This design was run with modified .lib files in place of the original ASAP7 PDK's. Gate delays, capacitances and power were changed (see the excerpt below), so these are not the results of the original ASAP7. The PDK's .lef, .gds and wire RC files are unchanged.

$ cat config.mk
export PLATFORM = asap7
export DESIGN_NAME = video_timing_gen
export DESIGN_NICKNAME = d
export VERILOG_FILES = /design/src/rtl/video_pkg.sv /design/src/rtl/video_pattern_gen.sv /design/src/rtl/video_timing_gen.sv
export SDC_FILE = /design/constraint.sdc
export NUM_CORES = 1
export LEC_CHECK = 0
export BUFFER_PORTS_ARGS = -buffer_cell BUFx3_ASAP7_75t_R
export CORE_UTILIZATION = 45
export CORNER = TC
export DETAILED_ROUTE_END_ITERATION = 8
export PLACE_DENSITY = 0.68
export SYNTH_ARGS = -nofsm -noshare
export SYNTH_HDL_FRONTEND = slang
export SYNTH_SLANG_ARGS = --single-unit
export TC_NLDM_LIB_FILES = /design/modified/asap7sc7p5t_AO_RVT_TT_nldm_211120.lib /design/modified/asap7sc7p5t_INVBUF_RVT_TT_nldm_220122.lib /design/modified/asap7sc7p5t_OA_RVT_TT_nldm_211120.lib /design/modified/asap7sc7p5t_SIMPLE_RVT_TT_nldm_211120.lib /design/modified/asap7sc7p5t_SEQ_RVT_TT_nldm_220123.lib
$ cat constraint.sdc
# times in ps, capacitances in fF
create_clock -name clk_i -period 280 [get_ports clk_i]
set_input_delay 14 -clock clk_i [delete_from_list [all_inputs] [get_ports clk_i]]
set_output_delay 14 -clock clk_i [all_outputs]
set_load 1 [all_outputs]
$ cat src/rtl/video_pkg.sv
// -----------------------------------------------------------------------------
// video_pkg
// Shared definitions for the 1080p60 video timing source:
//   - default raster timing (2200x1125 total, 1920x1080 active)
//   - colour constants and the colour-bar lookup
//   - test-pattern select enum
// No ports; imported by video_timing_gen and video_pattern_gen.
// -----------------------------------------------------------------------------
package video_pkg;

  // 1080p60 raster timing defaults
  localparam int unsigned H_ACTIVE_1080P = 1920;
  localparam int unsigned H_FP_1080P     = 88;
  localparam int unsigned H_SYNC_1080P   = 44;
  localparam int unsigned H_BP_1080P     = 148;
  localparam int unsigned V_ACTIVE_1080P = 1080;
  localparam int unsigned V_FP_1080P     = 4;
  localparam int unsigned V_SYNC_1080P   = 5;
  localparam int unsigned V_BP_1080P     = 36;
  localparam int unsigned CHECK_LOG2_DEF = 5;

  // Colour constants, packed as {R, G, B}
  localparam logic [23:0] RGB_WHITE   = 24'hFFFFFF;
  localparam logic [23:0] RGB_YELLOW  = 24'hFFFF00;
  localparam logic [23:0] RGB_CYAN    = 24'h00FFFF;
  localparam logic [23:0] RGB_GREEN   = 24'h00FF00;
  localparam logic [23:0] RGB_MAGENTA = 24'hFF00FF;
  localparam logic [23:0] RGB_RED     = 24'hFF0000;
  localparam logic [23:0] RGB_BLUE    = 24'h0000FF;
  localparam logic [23:0] RGB_BLACK   = 24'h000000;
  localparam logic [23:0] RGB_GREY    = 24'h808080;

  // Test-pattern select encoding (matches pat_sel_i)
  typedef enum logic [1:0] {
    PAT_BARS  = 2'd0,
    PAT_RAMP  = 2'd1,
    PAT_GREY  = 2'd2,
    PAT_CHECK = 2'd3
  } pat_e;

  // Colour-bar table: bar 0 is leftmost
  function automatic logic [23:0] bar_rgb(input logic [2:0] idx);
    logic [23:0] rgb;
    case (idx)
      3'd0:    rgb = RGB_WHITE;
      3'd1:    rgb = RGB_YELLOW;
      3'd2:    rgb = RGB_CYAN;
      3'd3:    rgb = RGB_GREEN;
      3'd4:    rgb = RGB_MAGENTA;
      3'd5:    rgb = RGB_RED;
      3'd6:    rgb = RGB_BLUE;
      3'd7:    rgb = RGB_BLACK;
      default: rgb = RGB_BLACK;
    endcase
    return rgb;
  endfunction

endpackage

$ cat src/rtl/video_pattern_gen.sv
// -----------------------------------------------------------------------------
// video_pattern_gen
// Registered test-pattern RGB generator. Produces the colour of the pixel at
// (hpos_i, vpos_i) for the selected pattern, forced to black outside active
// video. The output register advances only on cen_i so it stays aligned with
// the timing outputs registered in the top level.
// Ports:
//   clk_i, rst_i  : pixel clock, synchronous active-high reset
//   cen_i         : pixel clock enable
//   hpos_i/vpos_i : counter position of the pixel being generated
//   active_i      : pixel lies in active video (D_sync)
//   pat_i         : pattern in force for the current frame
//   rgb_o         : registered {R,G,B}
// -----------------------------------------------------------------------------
module video_pattern_gen
  import video_pkg::*;
#(
  parameter int unsigned H_ACTIVE   = H_ACTIVE_1080P,
  parameter int unsigned CHECK_LOG2 = CHECK_LOG2_DEF
) (
  input  logic        clk_i,
  input  logic        rst_i,
  input  logic        cen_i,
  input  logic [11:0] hpos_i,
  input  logic [10:0] vpos_i,
  input  logic        active_i,
  input  pat_e        pat_i,
  output logic [23:0] rgb_o
);

  localparam int unsigned BAR_W = H_ACTIVE / 8;
  // Selects the checkerboard bit in both coordinates
  localparam logic [11:0] CHECK_MASK = 12'(1) << CHECK_LOG2;

  logic [2:0]  bar_idx_s;
  logic        check_s;
  logic [23:0] rgb_d;
  logic [23:0] rgb_q;

  // Bar index = hpos / BAR_W as a compare chain; scanning downward leaves the
  // smallest boundary that hpos lies below.
  always_comb begin
    bar_idx_s = 3'd7;
    for (int k = 7; k >= 1; k--) begin
      if (hpos_i < 12'(BAR_W * k)) begin
        bar_idx_s = 3'(k - 1);
      end else begin
        bar_idx_s = bar_idx_s;
      end
    end
  end

  // Checkerboard square parity: h[CHECK_LOG2] xor v[CHECK_LOG2]
  always_comb begin
    check_s = ^((hpos_i ^ {1'b0, vpos_i}) & CHECK_MASK);
  end

  // Next RGB: pattern colour in active video, black elsewhere; hold off-enable
  always_comb begin
    rgb_d = rgb_q;
    if (cen_i) begin
      if (active_i) begin
        case (pat_i)
          PAT_BARS:  rgb_d = bar_rgb(bar_idx_s);
          PAT_RAMP:  rgb_d = {3{hpos_i[7:0]}};
          PAT_GREY:  rgb_d = RGB_GREY;
          PAT_CHECK: rgb_d = check_s ? RGB_WHITE : RGB_BLACK;
          default:   rgb_d = RGB_BLACK;
        endcase
      end else begin
        rgb_d = RGB_BLACK;
      end
    end else begin
      rgb_d = rgb_q;
    end
  end

  // RGB output register
  always_ff @(posedge clk_i) begin
    if (rst_i) begin
      rgb_q <= 24'h000000;
    end else begin
      rgb_q <= rgb_d;
    end
  end

  assign rgb_o = rgb_q;

endmodule

$ cat src/rtl/video_timing_gen.sv
// -----------------------------------------------------------------------------
// video_timing_gen
// Raster timing source (1080p60 by default). Free-running h/v counters advance
// on cen_i; region decode of the counters is registered one enable later so
// blanking, sync, RGB, position and frame outputs all stay mutually aligned.
// The test pattern is latched at pixel (0,0) so a frame never changes pattern
// part way through.
// Ports:
//   clk_i         : pixel-domain clock
//   rst_i         : synchronous active-high reset (wins over cen_i)
//   cen_i         : pixel clock enable; all state advances only when high
//   pat_sel_i     : test pattern select (0 bars, 1 ramp, 2 grey, 3 checker)
//   vh_blank_o    : {Vblank, Hblank}
//   dvh_sync_o    : {D_sync, Vsync, Hsync}, positive polarity
//   vid_rgb_o     : {R,G,B}, black outside active video
//   hpos_o/vpos_o : position of the pixel currently on the outputs
//   frame_cnt_o   : frame counter, 0 for the first frame after reset
//   frame_start_o : high with pixel (0,0)
// -----------------------------------------------------------------------------
module video_timing_gen
  import video_pkg::*;
#(
  parameter int unsigned H_ACTIVE   = H_ACTIVE_1080P,
  parameter int unsigned H_FP       = H_FP_1080P,
  parameter int unsigned H_SYNC     = H_SYNC_1080P,
  parameter int unsigned H_BP       = H_BP_1080P,
  parameter int unsigned V_ACTIVE   = V_ACTIVE_1080P,
  parameter int unsigned V_FP       = V_FP_1080P,
  parameter int unsigned V_SYNC     = V_SYNC_1080P,
  parameter int unsigned V_BP       = V_BP_1080P,
  parameter int unsigned CHECK_LOG2 = CHECK_LOG2_DEF
) (
  input  logic        clk_i,
  input  logic        rst_i,
  input  logic        cen_i,
  input  logic [1:0]  pat_sel_i,
  output logic [1:0]  vh_blank_o,
  output logic [2:0]  dvh_sync_o,
  output logic [23:0] vid_rgb_o,
  output logic [11:0] hpos_o,
  output logic [10:0] vpos_o,
  output logic [3:0]  frame_cnt_o,
  output logic        frame_start_o
);

  localparam logic [11:0] H_ACT_END  = 12'(H_ACTIVE);
  localparam logic [11:0] H_SYNC_BEG = 12'(H_ACTIVE + H_FP);
  localparam logic [11:0] H_SYNC_END = 12'(H_ACTIVE + H_FP + H_SYNC);
  localparam logic [11:0] H_LAST     = 12'(H_ACTIVE + H_FP + H_SYNC + H_BP - 1);
  localparam logic [10:0] V_ACT_END  = 11'(V_ACTIVE);
  localparam logic [10:0] V_SYNC_BEG = 11'(V_ACTIVE + V_FP);
  localparam logic [10:0] V_SYNC_END = 11'(V_ACTIVE + V_FP + V_SYNC);
  localparam logic [10:0] V_LAST     = 11'(V_ACTIVE + V_FP + V_SYNC + V_BP - 1);

  // Counter state
  logic [11:0] h_q, h_d;
  logic [10:0] v_q, v_d;
  pat_e        pat_q, pat_d;
  logic        frame_seen_q, frame_seen_d;

  // Registered outputs
  logic [1:0]  vh_blank_q, vh_blank_d;
  logic [2:0]  dvh_sync_q, dvh_sync_d;
  logic [11:0] hpos_q, hpos_d;
  logic [10:0] vpos_q, vpos_d;
  logic [3:0]  frame_cnt_q, frame_cnt_d;
  logic        frame_start_q, frame_start_d;

  // Decode of the current counter position
  logic h_active_s, v_active_s, hsync_s, vsync_s;
  logic h_last_s, v_last_s, frame_start_s;
  pat_e pat_cur_s;

  // Region decode and frame-start detection on the counters
  always_comb begin
    h_active_s    = (h_q < H_ACT_END);
    v_active_s    = (v_q < V_ACT_END);
    hsync_s       = (h_q >= H_SYNC_BEG) && (h_q < H_SYNC_END);
    vsync_s       = (v_q >= V_SYNC_BEG) && (v_q < V_SYNC_END);
    h_last_s      = (h_q == H_LAST);
    v_last_s      = (v_q == V_LAST);
    frame_start_s = cen_i && (h_q == 12'd0) && (v_q == 11'd0);
    // The newly sampled pattern applies to pixel (0,0) itself
    if (frame_start_s) begin
      pat_cur_s = pat_e'(pat_sel_i);
    end else begin
      pat_cur_s = pat_q;
    end
  end

  // Next-state for counters and outputs; everything holds when cen_i is low
  always_comb begin
    h_d           = h_q;
    v_d           = v_q;
    pat_d         = pat_q;
    frame_seen_d  = frame_seen_q;
    vh_blank_d    = vh_blank_q;
    dvh_sync_d    = dvh_sync_q;
    hpos_d        = hpos_q;
    vpos_d        = vpos_q;
    frame_cnt_d   = frame_cnt_q;
    frame_start_d = frame_start_q;
    if (cen_i) begin
      if (h_last_s) begin
        h_d = 12'd0;
        if (v_last_s) begin
          v_d = 11'd0;
        end else begin
          v_d = v_q + 11'd1;
        end
      end else begin
        h_d = h_q + 12'd1;
        v_d = v_q;
      end

      pat_d         = pat_cur_s;
      vh_blank_d    = {~v_active_s, ~h_active_s};
      dvh_sync_d    = {h_active_s & v_active_s, vsync_s, hsync_s};
      hpos_d        = h_q;
      vpos_d        = v_q;
      frame_start_d = frame_start_s;

      // First frame after reset keeps count 0; later frames increment
      if (frame_start_s) begin
        frame_seen_d = 1'b1;
        if (frame_seen_q) begin
          frame_cnt_d = frame_cnt_q + 4'd1;
        end else begin
          frame_cnt_d = 4'd0;
        end
      end else begin
        frame_seen_d = frame_seen_q;
        frame_cnt_d  = frame_cnt_q;
      end
    end else begin
      h_d = h_q;
      v_d = v_q;
    end
  end

  // State and output registers; reset overrides cen_i
  always_ff @(posedge clk_i) begin
    if (rst_i) begin
      h_q           <= 12'd0;
      v_q           <= 11'd0;
      pat_q         <= PAT_BARS;
      frame_seen_q  <= 1'b0;
      vh_blank_q    <= 2'b00;
      dvh_sync_q    <= 3'b000;
      hpos_q        <= 12'd0;
      vpos_q        <= 11'd0;
      frame_cnt_q   <= 4'd0;
      frame_start_q <= 1'b0;
    end else begin
      h_q           <= h_d;
      v_q           <= v_d;
      pat_q         <= pat_d;
      frame_seen_q  <= frame_seen_d;
      vh_blank_q    <= vh_blank_d;
      dvh_sync_q    <= dvh_sync_d;
      hpos_q        <= hpos_d;
      vpos_q        <= vpos_d;
      frame_cnt_q   <= frame_cnt_d;
      frame_start_q <= frame_start_d;
    end
  end

  video_pattern_gen #(
    .H_ACTIVE   (H_ACTIVE),
    .CHECK_LOG2 (CHECK_LOG2)
  ) u_pattern (
    .clk_i    (clk_i),
    .rst_i    (rst_i),
    .cen_i    (cen_i),
    .hpos_i   (h_q),
    .vpos_i   (v_q),
    .active_i (h_active_s & v_active_s),
    .pat_i    (pat_cur_s),
    .rgb_o    (vid_rgb_o)
  );

  assign vh_blank_o    = vh_blank_q;
  assign dvh_sync_o    = dvh_sync_q;
  assign hpos_o        = hpos_q;
  assign vpos_o        = vpos_q;
  assign frame_cnt_o   = frame_cnt_q;
  assign frame_start_o = frame_start_q;

endmodule

$ cat asap7_excerpts/config.mk
# Some lines of asap7/config.mk
# The design's config.mk overrides what is set with ?=.
export DONT_USE_CELLS          = *x1p*_ASAP7* *xp*_ASAP7*
export DONT_USE_CELLS          += SDF* ICG*
export MIN_ROUTING_LAYER       ?= M2
export MIN_CLK_ROUTING_LAYER   ?= M4
export MAX_ROUTING_LAYER       ?= M7
$ cat asap7_excerpts/tech.lef
# Some lines of asap7/lef/asap7_tech_1x_201209.lef
LAYER M2
  TYPE ROUTING ;
  DIRECTION HORIZONTAL ;
  WIDTH 0.018 ;
  PITCH 0.045 0.036 ;
END M2
LAYER M3
  TYPE ROUTING ;
  DIRECTION VERTICAL ;
  PITCH 0.036 ;
  WIDTH 0.018 ;
END M3
LAYER M4
  TYPE ROUTING ;
  DIRECTION HORIZONTAL ;
  PITCH 0.048 ;
  WIDTH 0.024 ;
END M4
LAYER M5
  TYPE ROUTING ;
  DIRECTION VERTICAL ;
  PITCH 0.048 ;
  WIDTH 0.024 ;
END M5
LAYER M6
  TYPE ROUTING ;
  DIRECTION HORIZONTAL ;
  PITCH 0.064 ;
  WIDTH 0.032 ;
END M6
LAYER M7
  TYPE ROUTING ;
  DIRECTION VERTICAL ;
  PITCH 0.064 ;
  WIDTH 0.032 ;
  TYPE ROUTING ;
  DIRECTION VERTICAL ;
END M7
# Some lines of asap7/lef/asap7sc7p5t_28_R_1x_220121a.lef
SITE asap7sc7p5t
  CLASS CORE ;
  SIZE 0.054 BY 0.270 ;
END asap7sc7p5t
$ cat asap7_excerpts/setRC.tcl
# Some lines of asap7/setRC.tcl
# kohm/um and fF/um, for estimates until the routed wires are extracted.
set_layer_rc -layer M2 -resistance 4.62311E-02 -capacitance 1.84542E-01
set_layer_rc -layer M3 -resistance 3.63251E-02 -capacitance 1.53955E-01
set_layer_rc -layer M4 -resistance 2.03083E-02 -capacitance 1.89434E-01
set_layer_rc -layer M5 -resistance 1.93005E-02 -capacitance 1.71593E-01
set_layer_rc -layer M6 -resistance 1.18619E-02 -capacitance 1.76146E-01
set_layer_rc -layer M7 -resistance 1.25311E-02 -capacitance 1.47030E-01
set_wire_rc -signal -resistance 3.23151E-02 -capacitance 1.73323E-01
set_wire_rc -clock -resistance 5.13971E-02 -capacitance 1.44549E-01
$ cat asap7_excerpts/modified/cells.lib
/* modified .lib: these are not the original PDK's values */
/* Excerpt of the modified library that the flow read. It holds, for a selection of cell families,
   the type with the most instances after synthesis (run 1). Some cells of the worst setup path
   after layout (run 1) are included. Delay tables are given for some arcs of that path, cut to the
   rows and columns near its slews and loads. Of an arc's conditions, only those that set its delay
   on the path are kept. The other tables are samples, cut to their first index points. Units and
   nominal conditions, the same in each file, are given once. Everything else is left out. */
/* /design/modified/asap7sc7p5t_AO_RVT_TT_nldm_211120.lib (modified) */
library (asap7sc7p5t_AO_RVT_TT_nldm_211120) {
  delay_model : table_lookup;
  capacitive_load_unit (1,ff);
  leakage_power_unit : "1pW";
  time_unit : "1ps";
  voltage_unit : "1V";
  input_threshold_pct_fall : 50;
  input_threshold_pct_rise : 50;
  nom_voltage : 0.7;
  output_threshold_pct_fall : 50;
  output_threshold_pct_rise : 50;
  slew_lower_threshold_pct_fall : 10;
  slew_lower_threshold_pct_rise : 10;
  slew_upper_threshold_pct_fall : 90;
  slew_upper_threshold_pct_rise : 90;
  lu_table_template (delay_template_7x7_x1) {
    variable_1 : input_net_transition;
    variable_2 : total_output_net_capacitance;
  }
  cell (AO21x1_ASAP7_75t_R) {
    area : 0.08748;
    leakage_power () {
      value : 71.5865;
    }
    pin (Y) {
      direction : output;
      function : "(A1 * A2) + (B)";
      max_capacitance : 46.08;
      timing () {
        related_pin : "A1";
        timing_sense : positive_unate;
        timing_type : combinational;
        cell_rise (delay_template_7x7_x1) {
          index_1 ("5, 10, 20");
          index_2 ("0.72, 1.44, 2.88");
          values ( \
            "9.76053, 11.6763, 15.1574", \
            "10.4091, 12.3239, 15.8018", \
            "11.6004, 13.5172, 17.0022" \
          );
        }
      }
    }
    pin (A1) {
      direction : input;
      capacitance : 0.478181;
    }
    pin (A2) {
      direction : input;
      capacitance : 0.490217;
    }
    pin (B) {
      direction : input;
      capacitance : 0.490834;
    }
  }
}
/* /design/modified/asap7sc7p5t_INVBUF_RVT_TT_nldm_220122.lib (modified) */
library (asap7sc7p5t_INVBUF_RVT_TT_nldm_211120) {
  lu_table_template (delay_template_7x7_x1) {
    variable_1 : input_net_transition;
    variable_2 : total_output_net_capacitance;
  }
  power_lut_template (power_template_7x7_x1) {
    variable_1 : input_transition_time;
    variable_2 : total_output_net_capacitance;
  }
  cell (BUFx2_ASAP7_75t_R) {
    area : 0.0729;
    leakage_power () {
      value : 144.612;
    }
    pin (Y) {
      direction : output;
      function : "A";
      max_capacitance : 92.16;
      timing () {
        related_pin : "A";
        timing_sense : positive_unate;
        timing_type : combinational;
        cell_rise (delay_template_7x7_x1) {
          index_1 ("5, 10");
          index_2 ("1.44, 2.88");
          values ( \
            "12.6829, 15.1661", \
            "14.0143, 16.4452" \
          );
        }
      }
      internal_power () {
        related_pin : "A";
        rise_power (power_template_7x7_x1) {
          index_1 ("5, 10");
          index_2 ("1.44, 2.88, 5.76");
          values ( \
            "0.232883, 0.244019, 0.254076", \
            "0.227998, 0.23821, 0.249599" \
          );
        }
      }
    }
    pin (A) {
      direction : input;
      capacitance : 0.502222;
    }
  }
  cell (INVx1_ASAP7_75t_R) {
    area : 0.04374;
    leakage_power () {
      value : 44.5082;
    }
    pin (Y) {
      direction : output;
      function : "!A";
      max_capacitance : 46.08;
      timing () {
        related_pin : "A";
        timing_sense : negative_unate;
        timing_type : combinational;
        cell_rise (delay_template_7x7_x1) {
          index_1 ("5, 10");
          index_2 ("0.72, 1.44");
          values ( \
            "6.00922, 8.56189", \
            "7.56844, 10.1058" \
          );
        }
      }
    }
    pin (A) {
      direction : input;
      capacitance : 0.483544;
    }
  }
}
/* /design/modified/asap7sc7p5t_OA_RVT_TT_nldm_211120.lib (modified) */
library (asap7sc7p5t_OA_RVT_TT_nldm_211120) {
  lu_table_template (delay_template_7x7_x1) {
    variable_1 : input_net_transition;
    variable_2 : total_output_net_capacitance;
  }
  power_lut_template (power_template_7x7_x1) {
    variable_1 : input_transition_time;
    variable_2 : total_output_net_capacitance;
  }
  cell (OA21x2_ASAP7_75t_R) {
    area : 0.10206;
    leakage_power () {
      value : 177.822;
    }
    pin (Y) {
      direction : output;
      function : "(A1 * B) + (A2 * B)";
      max_capacitance : 92.16;
      timing () {
        related_pin : "A1";
        timing_sense : positive_unate;
        timing_type : combinational;
        cell_rise (delay_template_7x7_x1) {
          index_1 ("5, 10, 20");
          index_2 ("1.44, 2.88");
          values ( \
            "16.1969, 19.0288", \
            "17.3647, 20.1947", \
            "19.9067, 22.6937" \
          );
        }
      }
      internal_power () {
        related_pin : "B";
        when : "(!A1 * A2)";
        rise_power (power_template_7x7_x1) {
          index_1 ("5, 10, 20");
          index_2 ("1.44, 2.88");
          values ( \
            "0.324384, 0.34006", \
            "0.317469, 0.332672", \
            "0.309654, 0.316692" \
          );
        }
      }
    }
    pin (A1) {
      direction : input;
      capacitance : 0.410466;
    }
    pin (A2) {
      direction : input;
      capacitance : 0.432819;
    }
    pin (B) {
      direction : input;
      capacitance : 0.423764;
    }
  }
}
/* /design/modified/asap7sc7p5t_SIMPLE_RVT_TT_nldm_211120.lib (modified) */
library (asap7sc7p5t_SIMPLE_RVT_TT_nldm_211120) {
  lu_table_template (delay_template_7x7_x1) {
    variable_1 : input_net_transition;
    variable_2 : total_output_net_capacitance;
  }
  cell (AND2x2_ASAP7_75t_R) {
    area : 0.08748;
    pin (Y) {
      direction : output;
      function : "(A * B)";
      max_capacitance : 92.16;
      timing () {
        related_pin : "B";
        timing_sense : positive_unate;
        timing_type : combinational;
        cell_rise (delay_template_7x7_x1) {
          index_1 ("5, 10, 20");
          index_2 ("1.44, 2.88");
          values ( \
            "11.8263, 14.0298", \
            "12.8356, 15.0349", \
            "14.695, 16.878" \
          );
        }
      }
    }
    pin (A) {
      direction : input;
      capacitance : 0.468826;
    }
    pin (B) {
      direction : input;
      capacitance : 0.510532;
    }
  }
  cell (AND3x1_ASAP7_75t_R) {
    area : 0.08748;
    leakage_power () {
      value : 88.6688;
    }
    pin (Y) {
      direction : output;
      function : "(A * B * C)";
      max_capacitance : 46.08;
    }
    pin (A) {
      direction : input;
      capacitance : 0.572062;
    }
    pin (B) {
      direction : input;
      capacitance : 0.536425;
    }
    pin (C) {
      direction : input;
      capacitance : 0.535721;
    }
  }
  cell (NAND2x1_ASAP7_75t_R) {
    area : 0.08748;
    leakage_power () {
      value : 72.076;
    }
    pin (Y) {
      direction : output;
      function : "(!A) + (!B)";
      max_capacitance : 46.08;
      timing () {
        related_pin : "A";
        timing_sense : negative_unate;
        timing_type : combinational;
        cell_rise (delay_template_7x7_x1) {
          index_1 ("5, 10, 20");
          index_2 ("0.72, 1.44, 2.88");
          values ( \
            "5.39609, 6.93748, 9.94386", \
            "6.2881, 7.88008, 10.8764", \
            "8.19036, 9.75234, 12.7858" \
          );
        }
      }
    }
    pin (A) {
      direction : input;
      capacitance : 0.990183;
    }
    pin (B) {
      direction : input;
      capacitance : 0.990331;
    }
  }
  cell (NOR2x1_ASAP7_75t_R) {
    area : 0.08748;
    leakage_power () {
      value : 41.852;
    }
    pin (Y) {
      direction : output;
      function : "(!A * !B)";
      max_capacitance : 46.08;
      timing () {
        related_pin : "A";
        timing_sense : negative_unate;
        timing_type : combinational;
        cell_rise (delay_template_7x7_x1) {
          index_1 ("5, 10");
          index_2 ("0.72, 1.44, 2.88");
          values ( \
            "7.50189, 9.76969, 14.2373", \
            "8.71725, 11.003, 15.4938" \
          );
        }
      }
    }
    pin (A) {
      direction : input;
      capacitance : 0.831129;
    }
    pin (B) {
      direction : input;
      capacitance : 0.844259;
    }
  }
  cell (OR3x1_ASAP7_75t_R) {
    area : 0.08748;
    leakage_power () {
      value : 73.102;
    }
    pin (Y) {
      direction : output;
      function : "(A) + (B) + (C)";
      max_capacitance : 46.08;
    }
    pin (A) {
      direction : input;
      capacitance : 0.479122;
    }
    pin (B) {
      direction : input;
      capacitance : 0.44798;
    }
    pin (C) {
      direction : input;
      capacitance : 0.448212;
    }
  }
  cell (OR4x1_ASAP7_75t_R) {
    area : 0.10206;
    pin (Y) {
      direction : output;
      function : "(A) + (B) + (C) + (D)";
      max_capacitance : 46.08;
      timing () {
        related_pin : "C";
        timing_sense : positive_unate;
        timing_type : combinational;
        cell_fall (delay_template_7x7_x1) {
          index_1 ("20, 40");
          index_2 ("2.88, 5.76");
          values ( \
            "39.2776, 48.0033", \
            "42.3069, 51.0151" \
          );
        }
      }
    }
    pin (A) {
      direction : input;
      capacitance : 0.482902;
    }
    pin (B) {
      direction : input;
      capacitance : 0.447003;
    }
    pin (C) {
      direction : input;
      capacitance : 0.443699;
    }
    pin (D) {
      direction : input;
      capacitance : 0.459458;
    }
  }
  cell (XOR2x2_ASAP7_75t_R) {
    area : 0.16038;
    leakage_power () {
      value : 181.864;
    }
    pin (Y) {
      direction : output;
      function : "(A * !B) + (!A * B)";
      max_capacitance : 92.16;
      timing () {
        related_pin : "B";
        timing_sense : negative_unate;
        timing_type : combinational;
        when : "A";
        cell_rise (delay_template_7x7_x1) {
          index_1 ("10, 20");
          index_2 ("1.44, 2.88");
          values ( \
            "29.8192, 33.117", \
            "32.8333, 36.1307" \
          );
        }
      }
    }
    pin (A) {
      direction : input;
      capacitance : 0.90242;
    }
    pin (B) {
      direction : input;
      capacitance : 0.95259;
    }
  }
}
/* /design/modified/asap7sc7p5t_SEQ_RVT_TT_nldm_220123.lib (modified) */
library (asap7sc7p5t_SEQ_RVT_TT_nldm_220123) {
  lu_table_template (delay_template_7x7) {
    variable_1 : input_net_transition;
    variable_2 : total_output_net_capacitance;
  }
  power_lut_template (passive_power_template_7x1) {
    variable_1 : input_transition_time;
  }
  cell (DFFHQNx1_ASAP7_75t_R) {
    area : 0.2916;
    leakage_power () {
      value : 133.247;
    }
    pin (QN) {
      direction : output;
      function : "IQN";
      max_capacitance : 46.08;
      timing () {
        related_pin : "CLK";
        timing_sense : non_unate;
        timing_type : rising_edge;
        cell_fall (delay_template_7x7) {
          index_1 ("10, 20, 40");
          index_2 ("1.44, 2.88, 5.76");
          values ( \
            "29.8489, 34.5894, 41.6726", \
            "31.7145, 36.454, 43.5389", \
            "34.9233, 39.6618, 46.748" \
          );
        }
      }
    }
    pin (CLK) {
      direction : input;
      capacitance : 0.394031;
      internal_power () {
        when : "(!D * !QN)";
        fall_power (passive_power_template_7x1) {
          index_1 ("5, 10, 20");
          values ( \
            "1.10177, 1.09518, 1.08385" \
          );
        }
      }
    }
    pin (D) {
      direction : input;
      capacitance : 0.463822;
    }
    ff (IQN,IQNN) {
      clocked_on : "CLK";
      next_state : "!D";
    }
  }
}
Results with the modified .lib:
Use of the excerpt's cells after synthesis (run 1)
Instances and area: DFFHQNx1 (count 83, area of all instances 24.203 um^2); INVx1 (count 72, area of all instances 3.149 um^2); BUFx2 (count 54, area of all instances 3.937 um^2); NAND2x1 (count 38, area of all instances 3.324 um^2); OA21x2 (count 33, area of all instances 3.368 um^2); AO21x1 (count 27, area of all instances 2.362 um^2); AND3x1 (count 19, area of all instances 1.662 um^2); OR3x1 (count 17, area of all instances 1.487 um^2); AND2x2 (count 15, area of all instances 1.312 um^2); OR4x1 (count 9, area of all instances 0.919 um^2); XOR2x2 (count 8, area of all instances 1.283 um^2); NOR2x1 (count 7, area of all instances 0.612 um^2); types not in the excerpt (19) (count 105, area of all instances 13.443 um^2); all cells (count 487, area of all instances 61.061 um^2).

Slew, load and delay along the final worst setup path (run 1)
With extracted wires. A load is pins plus wire; the timer also models wire resistance, so a delay can differ from the table's value at that load.

Path kind: reg2reg. Clock arrival at the launching flip-flop: 44.7 ps.

Arc by arc: DFFHQNx1 (arc CLK -> QN, edges rise -> fall, input wire delay 0.0 ps, input transition 16.5 ps, load capacitance 5.33 fF, cell delay 41.7 ps, arrival at the output 86.4 ps); OR4x1 (arc C -> Y, edges fall -> fall, input wire delay 0.3 ps, input transition 29.9 ps, load capacitance 5.03 fF, cell delay 46.6 ps, arrival at the output 133.3 ps); OR5x1 (arc C -> Y, edges fall -> fall, input wire delay 1.2 ps, input transition 36.4 ps, load capacitance 4.20 fF, cell delay 52.2 ps, arrival at the output 186.6 ps); OR4x1 (arc D -> Y, edges fall -> fall, input wire delay 0.7 ps, input transition 33.7 ps, load capacitance 1.64 fF, cell delay 37.0 ps, arrival at the output 224.3 ps); XOR2x2 (arc B -> Y, edges fall -> rise, input wire delay 0.2 ps, input transition 16.6 ps, load capacitance 0.55 fF, cell delay 29.8 ps, arrival at the output 254.2 ps); AND2x2 (arc B -> Y, edges rise -> rise, input wire delay 0.0 ps, input transition 7.7 ps, load capacitance 0.56 fF, cell delay 11.0 ps, arrival at the output 265.3 ps).

Data arrival time: 265.3 ps. Required time: 320.0 ps. Slack: 54.7 ps.

Results with the modified .lib:
==> impl_metrics.tcl, run 1 <==
set metrics [dict create \
    cts_sinks 83 \
    worstMarginPinSlew_ps 111 \
    place.detailed.instances 582 \
    grt_busiest_layer "M2" \
    synth_sequential_area_ratio 0.396 \
    die_height_um 13.6 \
    yosysUniqueCellTypes 31 \
    timing.setup.critical_path_class "reg -> reg" \
    die_area_um2 186 \
    setup_viol 0 \
    detail_route.first_pass.iterations 4 \
    synth.largest_area_cell "DFFHQNx1_ASAP7_75t_R" \
    rsz0062_at_grt "false" \
    synth.yosys.warnings 1 \
    initialDrtViolationCount 99 \
    synthTopCellsByCount "83 x DFFHQNx1_ASAP7_75t_R, 72 x INVx1_ASAP7_75t_R, 54 x BUFx2_ASAP7_75t_R" \
    power_per_cell_area_mw_per_mm2 16600 \
    post-route-min-period_ps 225 \
    fin_area_um2 67.5 \
    finalWorstSetupSlack_ps 54.7 \
    grt_usage 0.0757 \
    grt_pass1_vias 3796 \
    preCtsSetupSlack_ps 57.2 \
    final_antenna_net_count 0 \
    worst_skew_pair.late_latency_ps 46 \
    initial_cell_density_of_the_core 0.464 \
    grtUsagem4 0.0335 \
    grt.overflow.total 0 \
    synth_async_sr_flop_share 0 \
    m2_usage 0.172 \
    path_clk_slew_ps 16 \
    place.detailed.hpwl_um 775 \
    synthesis.area_per_instance_um2 0.125 \
    tritoncts_clock_tree "done" \
    die-width_um 13.6 \
    cts_root_buf "BUFx4_ASAP7_75t_R" \
    multi_input_area_um2 29.5 \
    final_layout_size_suffix_gt1_frac 0.369 \
    fillCellCount 688 \
    leakagePower_uw 0.0502 \
    synth_largest_type_area_fraction 0.396 \
    layout_worst_path_cycle_share 0.805 \
    syn2layout_area_growth_pct 10.6 \
    max-vdd-ir-drop_uv 4410 \
    critical_path.startpoint_type "register" \
    run_status "finished, final reports clean" \
    post_synth_inst_count 487 \
    instances_no_fill 604 \
    final-seq-area_um2 24.2 \
    synth_nets 492 \
    detail_route.vias_per_cell 6.64 \
    fin_worst_skew_ps 3.18 \
    grt_first_pass_wirelength_mm 1.79 \
    insertedDiodeCount 0 \
    final_hold_viol_count 0 \
    finalNetCount 520 \
    num_vias 4010 \
    syn-cell-area_um2 61.1 \
    synth-main-ff-cell "DFFHQNx1_ASAP7_75t_R" \
    holdCritPathClass "in -> reg" \
    postSynthRegisterBits 83 \
    coreArea_um2 132 \
    clock_buffers_created_by_tritoncts 9 \
    reported_max_cap_violation_count 0 \
    setup_total_negative_slack_ps 0 \
    ys_top_cells_by_area "DFFHQNx1_ASAP7_75t_R 40%, BUFx2_ASAP7_75t_R 6.4%, OA21x2_ASAP7_75t_R 5.5%, NAND2x1_ASAP7_75t_R 5.4%, INVx1_ASAP7_75t_R 5.2%" \
    post_dp_cell_area_um2 65.3 \
    avgRoutedWirePerCell_um 1.82 \
    io-pin-count 62 \
    buffer_ports.inserted 61 \
    globalplace.congestion 0.540 \
    groute.layer.m3.usage 0.143 \
    worstPathRequired_ps 320 \
    slew_viol_final 0 \
    h_tree_levels 3 \
    setup.worst_path.end_class "register" \
    num_rows 42 \
    max_freq_ghz 4.44 \
    worst_max_slew_margin_expressed_relative_to_the_limit 0.653 \
    post_route_drc_violation_count 0 \
    cp_data_arrival_time_ps 265 \
    post-synth-top-count-cell "DFFHQNx1_ASAP7_75t_R" \
    critical_path_peak_fanout 7 \
    postRouteWirelength_mm 1.10 \
    cts.path.max_buffers 2 \
    grt_start_max_net_pins 73 \
]
==> stage by stage <==
step | hold slack, ps | power [uW] | util
after detailed placement | 28.4 | 892 | 0.496
after global routing | 2.37 | 1140 | 0.513
after CTS | 0.741 | 1130 | 0.513
after global placement | 28.2 | 891 | 0.496
final | 3.51 | 1120 | 0.513
after floorplan | 27.5 | 860 | -
==> power breakdown <==
part,internal (uW),switching (uW),leakage [uW]
clock network,148,105,0.00237
registers,721,11.7,0.0108
logic,88.1,49.1,0.0371
total,958,166,0.0502
==> cells in the final DEF, fill, tap and decap left out, types with 6 or more instances in the layout <==
cell,count
OR2x2_ASAP7_75t_R,10
XOR2x2_ASAP7_75t_R,8
BUFx2_ASAP7_75t_R,6
DFFHQNx1_ASAP7_75t_R,83
BUFx4_ASAP7_75t_R,9
AND3x1_ASAP7_75t_R,19
BUFx3_ASAP7_75t_R,65
AOI211x1_ASAP7_75t_R,12
OR3x1_ASAP7_75t_R,17
NOR2x1_ASAP7_75t_R,7
AND4x1_ASAP7_75t_R,8
OR4x1_ASAP7_75t_R,9
OA22x2_ASAP7_75t_R,7
INVx1_ASAP7_75t_R,72
AND2x2_ASAP7_75t_R,15
AOI21x1_ASAP7_75t_R,6
OAI21x1_ASAP7_75t_R,19
NAND2x1_ASAP7_75t_R,38
OA211x2_ASAP7_75t_R,25
AO21x1_ASAP7_75t_R,27
OA21x2_ASAP7_75t_R,33
==> final timing paths <==
| kind | cells after the start | end | slack (ps) | from |
|---|---|---|---|---|
| worst max-delay path | 5 | v_q[9] | 55 | h_q[1] |
| worst min-delay path | 3 | u_pattern.rgb_o[23] | 4 | rst_i |
| worst max register to register | 5 | v_q[9] | 55 | h_q[1] |
| worst min register to register | 1 | u_pattern.rgb_o[6] | 28 | u_pattern.rgb_o[6] |
==> cell families after synthesis <==
group | after synthesis | synth area share
flops | 83 | 0.396
simple gates | 129 | 0.192
xor+xnor | 11 | 0.0291
buf+inv | 128 | 0.120
compound gates | 136 | 0.262
==> per-layer routing <==
| layer | vias to the layer above | wire length (um) |
|---|---|---|
| M7 | - | 0 |
| M5 | 0 | 26 |
| M1 | 1664 | - |
| M2 | 2141 | 465 |
| M4 | 34 | 89 |
| M6 | 0 | 0 |
| M3 | 171 | 518 |
==> critical path, stage by stage (launching register included) <==
cell                  delay (ps)
DFFHQNx1_ASAP7_75t_R          42
OR4x1_ASAP7_75t_R             47
OR5x1_ASAP7_75t_R             52
OR4x1_ASAP7_75t_R             37
XOR2x2_ASAP7_75t_R            30
AND2x2_ASAP7_75t_R            11
==> cell type report <==
type | instances | area share
multi-input cells | 276 | 0.437
flip-flops and latches | 83 | 0.358
repair buffers | 72 | 0.0928
inverters | 73 | 0.0479
well taps | 84 | 0.0363
clock buffers | 13 | 0.0240
clock inverters | 3 | 0.00345
==> registers in the layout (all words and copies together) (netlist names) <==
| name | flops |
|---|---|
| v_q | 11 |
| frame_cnt_o | 4 |
| frame_start_o | 1 |
| hpos_o | 12 |
| vpos_o | 11 |
| dvh_sync_o | 3 |
| vh_blank_o | 2 |
| frame_seen_q | 1 |
| h_q | 12 |
| u_pattern.rgb_o | 24 |
| pat_q | 2 |
==> repair_timing <==
action / CTS / global route
gates resized for setup: 0 / 0
hold buffers: 5 / 1
endpoints found under the hold margin: 24 / 1
setup buffers: 0 / 0
(Power assumes the default switching activity.)
==> run 2: changes to the inputs <==
ABC_AREA = 1   (was unset)
clock period = 220 ps   (was 280 ps; I/O delays follow)
Results with the modified .lib:
==> impl_metrics.tcl, run 2 <==
set metrics [dict create \
    run_status "finished, final reports clean" \
    final_layout_size_suffix_gt1_frac 0.276 \
    grtUsagem4 0.0285 \
    setup_viol 0 \
    slew_viol_final 0 \
    layout.cells.most_common "INVx1_ASAP7_75t_R" \
    coreArea_um2 158 \
    synth.largest_area_cell "DFFHQNx1_ASAP7_75t_R" \
    h_tree_levels 3 \
    timing.setup.critical_path_class "reg -> reg" \
    leakagePower_uw 0.0547 \
    avgRoutedWirePerCell_um 1.74 \
    timing.critical_path.buf_inv 1 \
    synthTopCellsByCount "103 x INVx1_ASAP7_75t_R, 96 x NAND2x1_ASAP7_75t_R, 83 x DFFHQNx1_ASAP7_75t_R" \
    io-pin-count 62 \
    finalNetCount 634 \
    power_per_cell_area_mw_per_mm2 18300 \
    grt_busiest_layer "M2" \
    layout.cells.most_common_list "103 x INVx1_ASAP7_75t_R, 96 x NAND2x1_ASAP7_75t_R, 83 x DFFHQNx1_ASAP7_75t_R" \
    initialDrtViolationCount 70 \
    detail_route.vias_per_cell 6.43 \
    grt_usage 0.0748 \
    worst_max_slew_margin_expressed_relative_to_the_limit 0.743 \
    insertedDiodeCount 0 \
    synth_async_sr_flop_share 0 \
    path_clk_slew_ps 18 \
    postRouteWirelength_mm 1.26 \
    worstPathRequired_ps 258 \
    layout_worst_path_cycle_share 0.891 \
    yosysUniqueCellTypes 32 \
    synth-main-ff-cell "DFFHQNx1_ASAP7_75t_R" \
    post-synth-top-count-cell "INVx1_ASAP7_75t_R" \
    die_height_um 14.7 \
    post_cts_setup_buffer_count 0 \
    syn-cell-area_um2 73.0 \
    post_synth_inst_count 597 \
    rsz0062_at_grt "false" \
    reported_max_cap_violation_count 0 \
    die-width_um 14.7 \
    cts_sinks 83 \
    post_route_drc_violation_count 0 \
    cts_root_buf "BUFx4_ASAP7_75t_R" \
    cp_data_arrival_time_ps 234 \
    final_hold_viol_count 0 \
    cts.path.max_buffers 2 \
    critPathMostFrequentCell "NAND2x2_ASAP7_75t_R" \
    clock_buffers_created_by_tritoncts 9 \
    cts_repair_resized_insts 0 \
    setup.worst_path.end_class "register" \
    crit_chain "INVx6 -> NOR2x2 -> NAND2x2 -> NOR2x2 -> NAND2x2 -> NAND2x1 -> NAND2x2 -> NAND3x1 -> NAND3x1 -> NAND2x1 -> AOI21x1" \
    grt_start_max_net_pins 28 \
    critical_path.startpoint_type "register" \
    buffer_ports.inserted 61 \
    fillCellCount 831 \
    overall_power_after_layout_uw 1440 \
    cts_hold_repair.buffers 5 \
    grt.overflow.total 0 \
    synthesis.area_per_instance_um2 0.122 \
    num_rows 46 \
    synth_sequential_area_ratio 0.332 \
    die_area_um2 217 \
    fin_worst_skew_ps 3.48 \
    worst_skew_pair.late_latency_ps 47 \
    crit_path_max_delay_family "simple AND/OR/NAND/NOR gates" \
    synth.yosys.warnings 1 \
    max-vdd-ir-drop_uv 4510 \
    post-route-min-period_ps 196 \
    postSynthRegisterBits 83 \
    initial_cell_density_of_the_core 0.463 \
    syn2layout_area_growth_pct 7.91 \
    holdCritPathClass "in -> reg" \
    hold_ws_ps 2.74 \
    synth_nets 602 \
    grt_pass1_vias 4428 \
    m2_usage 0.175 \
    max_freq_ghz 5.10 \
    final_antenna_net_count 0 \
    setup_total_negative_slack_ps 0 \
    place.detailed.hpwl_um 969 \
    detail_route.first_pass.iterations 4 \
    ys_top_cells_by_area "DFFHQNx1_ASAP7_75t_R 33%, NAND2x1_ASAP7_75t_R 12%, NAND3x1_ASAP7_75t_R 11%, INVx1_ASAP7_75t_R 6.2%, AOI21x1_ASAP7_75t_R 5.4%" \
    num_vias 4668 \
    critical_path_peak_fanout 12 \
    cp_slowest_stage_delay_ps 46 \
    synth_largest_type_area_fraction 0.332 \
    tritoncts_clock_tree "done" \
    globalplace.congestion 0.535 \
    grt_first_pass_wirelength_mm 2.07 \
    groute.layer.m3.usage 0.143 \
    number_of_flip_flops_under_the_largest_register_name 24 \
    worstMarginPinSlew_ps 82.1 \
    cpMaxStageDelayCell "DFFHQNx1_ASAP7_75t_R" \
]
## run 2: cell count changes after synthesis, sizes merged, moves of 10 or more
cell   before  now
OR3        17    7
OAI21      19    5
NAND3       1   53
AO21       27   17
OA211      25    9
NOR2        7   31
OR2        10    0
INV        73  107
AOI21       6   34
NAND2      38  106
## run 2: layout make-up
type                            instances  area (um2)  share of cell area
Tap cell                               92        2.68              0.0341
Clock buffer                           10        1.12              0.0143
Timing Repair Buffer                   78        6.87              0.0872
Clock inverter                          6       0.481             0.00611
Multi-Input combinational cell        350        38.6               0.490
Sequential cell                        83        24.2               0.307
Inverter                              107        4.84              0.0614
## run 2: path summary, 6_finish.rpt
path                                   start             endpoint  slack, ps  cells past startpoint
worst max register to register        h_q[8]  u_pattern.rgb_o[12]         24                     11
worst min-delay path            pat_sel_i[0]             pat_q[0]          3                      5
worst max-delay path                  h_q[8]  u_pattern.rgb_o[12]         24                     11
worst min register to register     vpos_o[1]            vpos_o[1]         27                      1
## run 2: cells by family after synthesis
family                    after synthesis  synth area share
and+or+nand+nor                       238             0.357
DFF                                    83             0.332
xor gates and xnor gates                1           0.00220
AOI/OAI and AO/OA                     111             0.169
buffers and inverters                 164             0.140
## run 2: per-stage QoR
stage / utilization / worst slack, ps / cell area, um2 / cells
finish: 0.500 / 23.9 / 78.8 / 726
global route: 0.500 / 16.9 / 78.8 / 726
CTS: 0.500 / 27.0 / 78.8 / 726
detailed placement: 0.487 / 25.3 / 76.8 / 705
global placement: 0.487 / 28.6 / 76.8 / 705
floorplan: - / 45.9 / 73.0 / 597
## run 2: worst min-delay path, delay by kind of cell
| family | cells | cell delay (ps) |
|---|---|---|
| and+or+nand+nor | 3 | 25 |
| buffers and inverters | 2 | 20 |
## run 2: power breakdown
| part | switching (uW) | internal [uW] |
|---|---|---|
| Combinational | 116 | 116 |
| Sequential | 7.15 | 916 |
| Clock | 142 | 142 |
## run 2: metal layers
| metal | part of all wire | wire length [um] | up-vias |
|---|---|---|---|
| M1 | - | - | 1918 |
| M2 | 0.42 | 526 | 2501 |
| M3 | 0.46 | 586 | 215 |
| M4 | 0.097 | 123 | 34 |
| M5 | 0.022 | 28 | 0 |
| M6 | 0 | 0 | 0 |
| M7 | 0 | 0 | - |
==> run 3: changes to the inputs <==
clock period = 195 ps   (was 220 ps; I/O delays follow)
Results with the modified .lib:
==> impl_metrics.tcl, run 3 (same netlist as run 2, synthesis figures left out) <==
set metrics [dict create \
    initialDrtViolationCount 58 \
    final_hold_viol_count 0 \
    power_per_cell_area_mw_per_mm2 20400 \
    num_vias 4728 \
    instances_no_fill 741 \
    cts_root_buf "BUFx4_ASAP7_75t_R" \
    grt_pass1_vias 4559 \
    post_route_drc_violation_count 0 \
    critical_path.startpoint_type "register" \
    die-width_um 14.7 \
    run_status "finished, final reports clean" \
    cts_sinks 83 \
    m3WireLength_um 611 \
    die_height_um 14.7 \
    final_antenna_net_count 0 \
    final_layout_size_suffix_gt1_frac 0.290 \
    final-seq-area_um2 24.2 \
    worstPathRequired_ps 233 \
    layout.cells.most_common "INVx1_ASAP7_75t_R" \
    fin_worst_skew_ps 2.89 \
    setup.worst_path.end_class "register" \
    h_tree_levels 3 \
    fin_area_um2 80.2 \
    grt.overflow.total 0 \
    m2Wirelength_um 554 \
    place.detailed.hpwl_um 993 \
    cp_data_arrival_time_ps 222 \
    worst_max_slew_margin_expressed_relative_to_the_limit 0.742 \
    fin_util 0.509 \
    worst_skew_pair.late_latency_ps 45 \
    layout_worst_path_cycle_share 0.943 \
    initial_cell_density_of_the_core 0.463 \
    overall_power_after_layout_uw 1630 \
    layout.cells.most_common_list "105 x INVx1_ASAP7_75t_R, 96 x NAND2x1_ASAP7_75t_R, 87 x BUFx3_ASAP7_75t_R" \
    die_area_um2 217 \
    globalplace.congestion 0.548 \
    post-route-min-period_ps 184 \
    syn2layout_area_growth_pct 9.81 \
    number_of_flip_flops_under_the_largest_register_name 24 \
    reported_max_cap_violation_count 0 \
    detail_route.vias_per_cell 6.38 \
    max-vdd-ir-drop_uv 4240 \
    timing.setup.critical_path_class "reg -> reg" \
    finalNetCount 650 \
    m4_length_um 110 \
    postRouteWirelength_mm 1.31 \
    cts.path.max_buffers 2 \
    clock_buffers_created_by_tritoncts 9 \
    setup_viol 0 \
    path_clk_slew_ps 17 \
    holdCritPathClass "in -> reg" \
    buffer_ports.inserted 61 \
    place.detailed.instances 722 \
    rsz0062_at_grt "false" \
    coreArea_um2 158 \
    highest_layer "M5" \
    r2r_slack_ps 11 \
    worstMarginPinSlew_ps 82.6 \
    detail_route.first_pass.iterations 4 \
    cts_repair_resized_insts 0 \
    multi_input_area_um2 38.6 \
    max_freq_ghz 5.44 \
    cts_hold_repair.buffers 4 \
    tritoncts_clock_tree "done" \
    setup_total_negative_slack_ps 0 \
    grt_first_pass_wirelength_mm 2.14 \
    critical_path_peak_fanout 9 \
    avgRoutedWirePerCell_um 1.76 \
    insertedDiodeCount 0 \
    grt_usage 0.0778 \
    fillCellCount 840 \
    leakagePower_uw 0.0577 \
    grt_start_max_net_pins 40 \
    post_cts_setup_buffer_count 0 \
    io-pin-count 62 \
    post_dp_cell_area_um2 78.4 \
    slew_viol_final 0 \
    num_rows 46 \
]
==> run 3: cell count changes in the layout (fill, tap and decap cells not counted), sizes merged <==
cell	previous run	this run
INV	113	111
BUF	88	105
==> run 3: worst max-delay path: stages (launching register included) <==
cell and delay (ps):
DFFHQNx1_ASAP7_75t_R 38, NAND2x1_ASAP7_75t_R 9, NOR2x1_ASAP7_75t_R 14, INVx4_ASAP7_75t_R 10, NOR2x2_ASAP7_75t_R 13, NAND2x2_ASAP7_75t_R 15, NAND2x1_ASAP7_75t_R 8, NAND2x2_ASAP7_75t_R 16
BUFx6f_ASAP7_75t_R 19, NAND3x1_ASAP7_75t_R 9, NAND3x1_ASAP7_75t_R 10, NAND2x1_ASAP7_75t_R 5, AOI21x1_ASAP7_75t_R 6
==> run 3: path summary, 6_finish.rpt <==
| path | startpoint | to | depth (start not counted) |
|---|---|---|---|
| worst max register to register | v_q[4] | u_pattern.rgb_o[22] | 12 |
| worst min-delay path | pat_sel_i[1] | pat_q[1] | 5 |
| worst max-delay path | v_q[4] | u_pattern.rgb_o[22] | 12 |
| worst min register to register | vpos_o[1] | vpos_o[1] | 1 |
==> run 3: metal layers <==
| layer | vias to the layer above | track usage |
|---|---|---|
| M7 | - | 0 |
| M3 | 193 | 0.149 |
| M2 | 2554 | 0.181 |
| M6 | 0 | 0 |
| M1 | 1949 | - |
| M5 | 0 | 0.0207 |
| M4 | 32 | 0.0282 |
==> run 3: power by group <==
group / switching [uW] / internal [uW] / leakage (uW)
Clock: 148 / 171 / 0.00187
Combinational: 133 / 137 / 0.0451
Sequential: 7.98 / 1040 / 0.0107
Total: 289 / 1340 / 0.0577
==> run 3: metrics by stage <==
stage,hold WS [ps],worst slack [ps]
after floorplan,25.8,20.9
after global routing,0.621,2.66
final,1.87,11.1
after CTS,0.687,12.3
after detailed placement,27.8,11.8
after global placement,27.6,14.6
==> run 3: layout make-up <==
cell class                      instances  area share
Timing Repair Buffer                   94       0.104
Multi-Input combinational cell        350       0.481
Clock inverter                          4     0.00273
Inverter                              107      0.0604
Tap cell                               92      0.0335
Sequential cell                        83       0.302
Clock buffer                           11      0.0162
